`config.mk`:
```
export PLATFORM = asap7
export DESIGN_NAME = unit_arbiter
export DESIGN_NICKNAME = d
export VERILOG_FILES = /design/src/rtl/unit_arbiter.sv
export SDC_FILE = /design/constraint.sdc
export NUM_CORES = 1
export LEC_CHECK = 0
export BUFFER_PORTS_ARGS = -buffer_cell BUFx2_ASAP7_75t_R
export CAP_MARGIN = 25
export CORE_AREA = 1 1 12.6 12.8
export CORNER = TC
export DETAILED_ROUTE_END_ITERATION = 10
export DIE_AREA = 0 0 13.6 13.8
export PLACE_DENSITY = 0.77
export SYNTH_ARGS = -nofsm -noshare
export SYNTH_HDL_FRONTEND = slang
export SYNTH_SLANG_ARGS = --single-unit
```
`constraint.sdc`:
```
# times in ps, capacitances in fF
create_clock -name clk -period 370 [get_ports clk]
set_input_delay 18.5 -clock clk [delete_from_list [all_inputs] [get_ports clk]]
set_output_delay 18.5 -clock clk [all_outputs]
set_load 5 [all_outputs]
```
`src/rtl/unit_arbiter.sv`:
```
// -----------------------------------------------------------------------------
// unit_arbiter
//
// Shares one execution-unit port (ALU / MEM) between NUM_THREADS thread
// sequencers. A thread with a unit request (sel != UNIT_SEL_NONE) is granted
// the shared port for exactly one transaction; the arbiter returns unit_out and
// unit_ready only to the granted thread. Threads that drive UNIT_SEL_NONE are
// never arbitrated: they see ready=1 and out=0 combinationally in every state.
//
// Handshake: a thread presents sel/in and holds them stable until it sees
// t_unit_ready=1 in the same cycle; that cycle completes its transaction. The
// shared unit completes a transaction in any cycle where unit_ready=1 while
// unit_sel != NONE.
//
// Ports
//   clk, rst       clock, asynchronous active-high reset
//   t_unit_sel     per-thread unit select, SEL_W bits per thread, thread 0 at LSB
//   t_unit_in      per-thread operands, 3 words per thread (word 0 at LSB)
//   t_unit_out     per-thread result, WORD_W bits per thread
//   t_unit_ready   per-thread advance strobe
//   unit_sel       select to the shared units
//   unit_in        operands to the shared units (3 words)
//   unit_out       result from the shared units
//   unit_ready     shared unit completes this cycle
//   grant_valid    high while a transaction is granted (BUSY)
//   grant_id       index of the granted thread
//   dbg_state      FSM state (0 = IDLE, 1 = BUSY)
//   dbg_rr_ptr     round-robin search start pointer
// -----------------------------------------------------------------------------
module unit_arbiter #(
   parameter int               NUM_THREADS   = 2,
   parameter int               ROUND_ROBIN   = 1,
   parameter int               TID_W         = (NUM_THREADS > 1) ? $clog2(NUM_THREADS) : 1,
   parameter int               WORD_W        = 32,
   parameter int               SEL_W         = 2,
   parameter logic [SEL_W-1:0] UNIT_SEL_NONE = '0
) (
   input  logic                            clk,
   input  logic                            rst,
   input  logic [NUM_THREADS*SEL_W-1:0]    t_unit_sel,
   input  logic [NUM_THREADS*3*WORD_W-1:0] t_unit_in,
   output logic [NUM_THREADS*WORD_W-1:0]   t_unit_out,
   output logic [NUM_THREADS-1:0]          t_unit_ready,
   output logic [SEL_W-1:0]                unit_sel,
   output logic [3*WORD_W-1:0]             unit_in,
   input  logic [WORD_W-1:0]               unit_out,
   input  logic                            unit_ready,
   output logic                            grant_valid,
   output logic [TID_W-1:0]                grant_id,
   output logic                            dbg_state,
   output logic [TID_W-1:0]                dbg_rr_ptr
);

   typedef enum logic {
      IDLE = 1'b0,
      BUSY = 1'b1
   } state_e;

   state_e            state_q, state_d;
   logic [TID_W-1:0]  grant_id_q, grant_id_d;
   logic [TID_W-1:0]  rr_ptr_q, rr_ptr_d;

   logic [NUM_THREADS-1:0] req;
   logic [SEL_W-1:0]       gnt_sel;
   logic [3*WORD_W-1:0]    gnt_in;
   logic                   any_req;
   logic [TID_W-1:0]       winner;
   logic [TID_W-1:0]       grant_next;

   // Request vector and the granted thread's request, selected by the
   // registered grant index.
   always_comb begin
      req     = '0;
      gnt_sel = UNIT_SEL_NONE;
      gnt_in  = '0;
      for (int t = 0; t < NUM_THREADS; t++) begin
         req[t] = (t_unit_sel[t*SEL_W +: SEL_W] != UNIT_SEL_NONE);
         if (grant_id_q == TID_W'(t)) begin
            gnt_sel = t_unit_sel[t*SEL_W +: SEL_W];
            gnt_in  = t_unit_in[t*3*WORD_W +: 3*WORD_W];
         end
      end
   end

   // Winner search. The "hi" pass finds the first requester at or above
   // rr_ptr; the "lo" pass finds the lowest requester overall, which is both
   // the wrap-around result and the fixed-priority result.
   always_comb begin
      logic             found_hi;
      logic             found_lo;
      logic [TID_W-1:0] win_hi;
      logic [TID_W-1:0] win_lo;
      found_hi = 1'b0;
      found_lo = 1'b0;
      win_hi   = '0;
      win_lo   = '0;
      for (int t = 0; t < NUM_THREADS; t++) begin
         if (req[t]) begin
            if ((ROUND_ROBIN != 0) && (TID_W'(t) >= rr_ptr_q) && !found_hi) begin
               found_hi = 1'b1;
               win_hi   = TID_W'(t);
            end
            if (!found_lo) begin
               found_lo = 1'b1;
               win_lo   = TID_W'(t);
            end
         end
      end
      any_req = found_lo;
      winner  = found_hi ? win_hi : win_lo;
   end

   assign grant_next = (grant_id_q == TID_W'(NUM_THREADS - 1)) ? '0 : grant_id_q + TID_W'(1);

   // Next state. A transaction ends on unit completion or when the granted
   // thread withdraws its request; both advance the rotation pointer.
   always_comb begin
      state_d    = state_q;
      grant_id_d = grant_id_q;
      rr_ptr_d   = rr_ptr_q;
      case (state_q)
         IDLE: begin
            if (any_req) begin
               state_d    = BUSY;
               grant_id_d = winner;
            end
         end
         BUSY: begin
            if ((gnt_sel == UNIT_SEL_NONE) || unit_ready) begin
               state_d  = IDLE;
               rr_ptr_d = grant_next;
            end
         end
         default: state_d = IDLE;
      endcase
   end

   always_ff @(posedge clk or posedge rst) begin
      if (rst) begin
         state_q    <= IDLE;
         grant_id_q <= '0;
         rr_ptr_q   <= '0;
      end else begin
         state_q    <= state_d;
         grant_id_q <= grant_id_d;
         rr_ptr_q   <= rr_ptr_d;
      end
   end

   // Output muxing. rst gates everything so the shared unit and the threads
   // see an all-zero interface in the very cycle reset rises.
   always_comb begin
      t_unit_out   = '0;
      t_unit_ready = '0;
      unit_sel     = UNIT_SEL_NONE;
      unit_in      = '0;
      if (!rst) begin
         if (state_q == BUSY) begin
            unit_sel = gnt_sel;
            unit_in  = gnt_in;
         end
         for (int t = 0; t < NUM_THREADS; t++) begin
            if (!req[t]) begin
               t_unit_ready[t] = 1'b1;
            end else if ((state_q == BUSY) && (grant_id_q == TID_W'(t))) begin
               t_unit_out[t*WORD_W +: WORD_W] = unit_out;
               t_unit_ready[t]                = unit_ready;
            end
         end
      end
   end

   assign grant_valid = (state_q == BUSY);
   assign grant_id    = grant_id_q;
   assign dbg_state   = state_q;
   assign dbg_rr_ptr  = rr_ptr_q;

endmodule

```
==> results of run 1 <==
final cells by class:
cell class              count  area [µm²]
clock buffers               4      0.3791
fillers                   774       65.92
inverters                   5      0.3645
multi-input cells         378       33.88
flip-flops and latches      3       1.137
well taps                  86       2.508
tie cells                   3      0.1312
repair buffers            407       29.85
layout by cell type (no fill, tap or decap):
master and instances:
OA21x2 2, NOR2x2 1, AND3x1 36, INVx1 2
OR4x2 1, OR2x4 1, AOI21x1 1, DFFASRHQNx1 3
INVx8 1, INVx2 1, AO21x1 99, OA211x2 1
BUFx6f 1, AO32x1 1, OR3x1 3, NOR2x1 1
AND3x4 1, OR2x2 2, BUFx3 7, OR4x1 1
TIEHIx1 3, INVx3 1, BUFx4 3, AND3x2 30
AND4x1 1, BUFx2 400, AND2x2 196
per-stage QoR:
stage / instances / utilization, % / area [µm²]
floorplan: 436 / - / 39.54
global placement: 881 / 50.53 / 67.80
detailed placement: 881 / 50.53 / 67.80
CTS: 886 / 50.87 / 68.25
global route: 886 / 50.87 / 68.25
finish: 886 / 50.87 / 68.25
sequential cells by signal (all words and copies together), names as in the netlist:
register,cells
dbg_rr_ptr,1
grant_id,1
dbg_state,1
cells in the mapped netlist (all sizes together), types with 2 or more instances:
cell type	instances	area, µm²
INV	5	0.3208
OA21	2	0.2041
NOR2	2	0.2333
OR3	3	0.2624
OR2	3	0.2916
DFFASRHQN	3	1.137
AND3	67	6.415
AO21	99	8.661
OR4	2	0.2187
BUF	47	4.068
AND2	196	17.15
worst max-delay path by stage:
stage,endpoint,cells past startpoint
after global placement,t_unit_out[6],4
after floorplan,t_unit_out[10],5
after CTS,t_unit_out[6],4
after global routing,unit_in[54],4
after detailed placement,t_unit_out[6],4
final,unit_in[62],4
power breakdown:
group	leakage [nW]	switching [mW]	total [mW]	internal, mW
sequential	0.531	0.00693	0.0227	0.0157
combinational	69.1	0.415	0.783	0.368
clock	0.426	0.00523	0.0222	0.0170
layer usage:
layer / GRT usage (%) / share of wire [%]
M2: 21.49 / 31
M5: 7.044 / 13
M3: 17.49 / 38
M6: 0 / 0
M7: 0 / 0
M4: 5.975 / 19
cell families after synthesis:
group / Yosys count
other cells: 1
simple gates: 274
compound gates: 104
buf+inv: 52
flops: 3
repair_timing:
action / 4_1_cts / 5_1_grt
hold buffers: 1 / 0
endpoints found under the hold margin: 3 / 0
endpoints found under the setup margin: 0 / 0
critical path, delay by kind of cell (launching register included):
| family | cells | cell delay, ps |
|---|---|---|
| buffers and inverters | 2 | 79 |
| flip-flops | 1 | 98 |
| AND/OR/NAND/NOR | 2 | 69 |
==> summary.md, run 1 <==
| Metric | Value |
|---|---|
| Worst R2R End | dbg_rr_ptr |
| Worst Path Arrival | 315 ps |
| Worst path cell trace | NOR2x2 -> BUFx3 -> AND2x2 -> BUFx2 |
| Post-DRT Antenna Nets | 0 |
| Post-synthesis cell type count | 26 |
| Vias | 5,354 |
| Setup bufs post-CTS | 0 |
| Worst-skew pair later-pin latency | 44 ps |
| CP Launch Point | dbg_state |
| CTS tree | done |
| Core area | 134.2 µm² |
| Unrepaired setup endpoints after global routing | no |
| Post-synthesis adder-cell area fraction | 0% |
| Port Buffers | 398 |
| CP peak stage delay | 98 ps |
| Yosys warns | 1 |
| I/O Pins | 399 |
| Main combinational cell family by area after synthesis | simple AND/OR/NAND/NOR gates |
| Count of final setup violators | 0 |
| Hold WS | 15.16 ps |
| Core Rows | 43 |
| Gpl congestion | 0.6121 |
| Fin nets | 1,032 |
| Hold Vio Cnt, Final | 0 |
| Clk buf depth | 2 |
| Register bit total from synthesis | 3 |
| Setup TNS | 0 ps |
| Mapped Cells | 434 |
| M3 wire len | 656 µm |
| M4 Routed Length | 323 µm |
| Wl on M2 | 534 µm |
| Startpoint Class | flip-flop |
| Clock slew at reported path FFs | 10 ps |
| CTS root buffer | BUFx4 |
| Layout Skew | 0.6274 ps |
| Max-Cap Viols | 0 |
| Mean Syn Cell Area | 0.09091 µm² |
| Die area | 187.7 µm² |
| Fraction of registers with async set/reset | 100.0% |
| Final worst-path cycle share | 90.15% |
| ANT cells | 0 |
| Vias in the first global route | 4,997 |
| # resized after CTS | 0 |
| CP endpoint kind | primary output |
| Slew @ Worst Pin | 146.8 ps |
| CP Max Fanout | 63 |
| R2R depth | 3 |
| Worst Hold Class | in -> async |
| DP HPWL | 1490 µm |
| Total CTS buffers | 3 |
| WP data required | 352 ps |
| Remaining global-route overflow | 0 |
| Drc violations | 0 |
| # H-tree levels | 1 |
| Final Power | 827.9 µW |
| Sequential area share after synthesis | 2.882% |
| PwrDens | 12,130 nW/µm² |
| CP max stage cell | DFFASRHQNx1 |
| Post-route setup slack | 36.46 ps |
| Mapped Area | 39.45 µm² |
| Xor and xnor fraction of the mapped netlist area | 0% |
| DRT iter0 DRCs | 111 |
| Setup Slack @ Placement | 89.07 ps |
| All-Layer GR Usage | 10.41% |
| Synth Flop Type | DFFASRHQNx1 |
| Starting Density | 29.41% |
| RR Startpoint | grant_id |
| Largest net degree at the start of global routing | 64 |
| Post-synthesis simple-gate area fraction | 62.53% |
| Peak VDD IR | 0.003599 V |
| Slew Viols, Final | 0 |
| CTS Sinks | 3 |
| Area Overhead vs Synth | 72.99% |
| Period minus WS final | 333.5 ps |
| Die W | 13.60 µm |
| First-pass GRT wire length | 2538 µm |
| Ratio of cells with drive above 1 in the final layout | 81.13% |
| Die height | 13.80 µm |
| Pleak | 70.01 nW |
| Critical path class | reg -> out |
| Outcome | finished, final reports clean |
| Routed WL | 1741 µm |
| Vias/cell | 6.043 |
| DRT Pass-1 Iters | 4 |
| Fmax | 2.998 GHz |
| DR WL/cell | 1.965 µm |
| Reg2reg setup slack | 147 ps |
| Slew margin rel. | 54.11% |
| Compound-Gate Fraction of Synth Area | 23.36% |
(Power assumes the default switching activity.)
==> run 2, diff against run 1 <==
==> constraint.sdc (replaced) <==
# times in ps, capacitances in fF
create_clock -name clk -period 410 [get_ports clk]
set_input_delay 20.5 -clock clk [delete_from_list [all_inputs] [get_ports clk]]
set_output_delay 20.5 -clock clk [all_outputs]
set_load 5 [all_outputs]
==> run 2 against run 1 <==
Against the previous run: sequential share of layout area about the same; clock skew about the same; hold slack got worse by 14 ps; global-route usage about the same; power decreased by 9.5%; first-iteration DRC count increased by 29%; via count increased by 1.5%; sequential power decreased by 11%; utilization decreased by 0.14 points; register-to-register slack improved by 34 ps; largest cell class unchanged; non-clock buffer count decreased by 3.
==> summary.md, run 2 (same netlist as run 1, synthesis figures left out) <==
| Metric | Value |
|---|---|
| Outcome | finished, final reports clean |
| ANT cells | 0 (unchanged) |
| PwrDens | 11,010 nW/µm² (-9.2%) |
| Drc violations | 0 (unchanged) |
| Post-DRT Antenna Nets | 0 (unchanged) |
| CP top delay family | buffers and inverters |
| Startpoint Class | flip-flop |
| All-Layer GR Usage | 10.42% (about the same) |
| Pleak | 69.84 nW (-0.24%) |
| Finished Layout Cells | 883 (-0.34%) |
| Unrepaired setup endpoints after global routing | no |
| CP max stage cell | DFFASRHQNx1 |
| Layout Skew | 0.6576 ps (+0.03020 ps) |
| RR Startpoint | grant_id |
| Area after DPL | 67.68 µm² (-0.17%) |
| DP HPWL | 1474 µm (-1.1%) |
| Count of final setup violators | 0 (unchanged) |
| CTS tree | done |
| Slew @ Worst Pin | 204.4 ps (+57.53 ps) |
| Die height | 13.80 µm (unchanged) |
| Remaining global-route overflow | 0 (unchanged) |
| Gpl congestion | 0.6117 (about the same) |
| Clock slew at reported path FFs | 10 ps (about the same) |
| First-pass GRT wire length | 2541 µm (+0.12%) |
| I/O Pins | 399 (unchanged) |
| Setup TNS | 0 ps (unchanged) |
| DRT Pass-1 Iters | 3 (-1) |
| Fin area | 68.06 µm² (-0.28%) |
| Fin nets | 1,029 (-0.29%) |
| Ratio of cells with drive above 1 in the final layout | 81.05% (about the same) |
| Port Buffers | 398 (unchanged) |
| Starting Density | 29.41% (unchanged) |
| Worst R2R End | dbg_state |
| Reg2reg setup slack | 181 ps (+34 ps) |
| Final worst-path cycle share | 87.27% |
| Slew Viols, Final | 0 (unchanged) |
| DR WL/cell | 1.981 µm (+0.80%) |
| Final Power | 749.4 µW (-9.5%) |
| Post-layout util | 50.73% (-0.14 points) |
| Clk buf depth | 2 (unchanged) |
| R2R depth | 4 (+1) |
| Setup bufs post-CTS | 0 (unchanged) |
| # H-tree levels | 1 (unchanged) |
| Seq. cell area | 1.137 µm² (unchanged) |
| Placed Instances | 879 (-0.23%) |
| DRT iter0 DRCs | 143 (+29%) |
| CP endpoint kind | primary output |
| Max-Cap Viols | 0 (unchanged) |
| Largest net degree at the start of global routing | 89 (+39%) |
| Worst path cell trace | INVx3 -> BUFx6f -> AO21x1 -> AND2x2 -> BUFx2 |
| Area Overhead vs Synth | 72.51% |
| Core area | 134.2 µm² (unchanged) |
| # hold bufs at CTS | 0 (-1) |
| Worst Path Buf+Inv | 3 (+1) |
| Setup Slack @ Placement | 107.0 ps (+17.96 ps) |
| Vias/cell | 6.152 (+1.8%) |
| Vias | 5,432 (+1.5%) |
| CTS root buffer | BUFx4 |
| Hold WS | 1.649 ps (-13.51 ps) |
| Most frequent cells in the layout | BUFx2, AND2x2, AO21x1 |
| # resized after CTS | 0 (unchanged) |
| Critical path class | reg -> out |
| Fmax | 2.795 GHz |
| Total CTS buffers | 3 (unchanged) |
| Routed WL | 1749 µm (+0.46%) |
| Most common cell after layout, fill and taps aside | BUFx2 |
| Slew margin rel. | 36.14% (-18 points) |
| Filler cells | 756 (-2.3%) |
| Worst Hold Class | in -> async |
| Worst-skew pair later-pin latency | 44 ps (about the same) |
| Hold Vio Cnt, Final | 0 (unchanged) |
| Peak VDD IR | 0.003864 V (+7.4%) |
| Multi-input gate area | 33.88 µm² (unchanged) |
| Worst Path Arrival | 337 ps (+22 ps) |
| CTS Sinks | 3 (unchanged) |
| Die area | 187.7 µm² (unchanged) |
| Period minus WS final | 357.8 ps |
| Die W | 13.60 µm (unchanged) |
| Vias in the first global route | 4,986 (-0.22%) |
| Core Rows | 43 (unchanged) |
| WP data required | 390 ps (+38 ps) |
| CP Max Fanout | 83 (+32%) |
| CP peak stage delay | 68 ps (-30 ps) |
| Post-route setup slack | 52.20 ps (+15.74 ps) |
[run 2: changes by cell type in the layout (fill, tap and decap cells not counted)]
cell | before | now
BUFx6f | 1 | 2
BUFx2 | 400 | 399
BUFx3 | 7 | 4
[run 2: power breakdown]
| part | total (mW) | internal (mW) | switching [mW] |
|---|---|---|---|
| sequential | 0.0202 | 0.0142 | 0.00603 |
| clock | 0.0198 | 0.0153 | 0.00451 |
| combinational | 0.709 | 0.335 | 0.374 |
| total | 0.749 | 0.365 | 0.385 |
[run 2: worst max-delay path by stage]
| stage | startpoint | slack (ps) | to | cells past startpoint |
|---|---|---|---|---|
| 4_1_cts | grant_id | 59 | unit_in[42] | 5 |
| 2_1_floorplan | dbg_state | 188 | t_unit_out[10] | 5 |
| 3_5_place_dp | grant_id | 107 | unit_in[42] | 5 |
| 3_3_place_gp | grant_id | 107 | unit_in[42] | 5 |
| 6_report | grant_id | 52 | unit_in[15] | 5 |
| 5_1_grt | grant_id | 34 | unit_in[70] | 5 |
[run 2: final cells by class]
type / count / share of cell area, %
Multi-Input combinational cell: 378 / 49.79
Timing Repair Buffer: 404 / 43.57
Tap cell: 86 / 3.685
Sequential cell: 3 / 1.671
Clock buffer: 4 / 0.5570
Inverter: 5 / 0.5356
Tie cell: 3 / 0.1928
[run 2: per-layer routing]
metal / GRT usage (%) / routed length [µm]
M2: 21.33 / 526
M7: 0 / 0
M4: 5.802 / 323
M3: 17.36 / 656
M5: 7.615 / 242
M6: 0 / 1
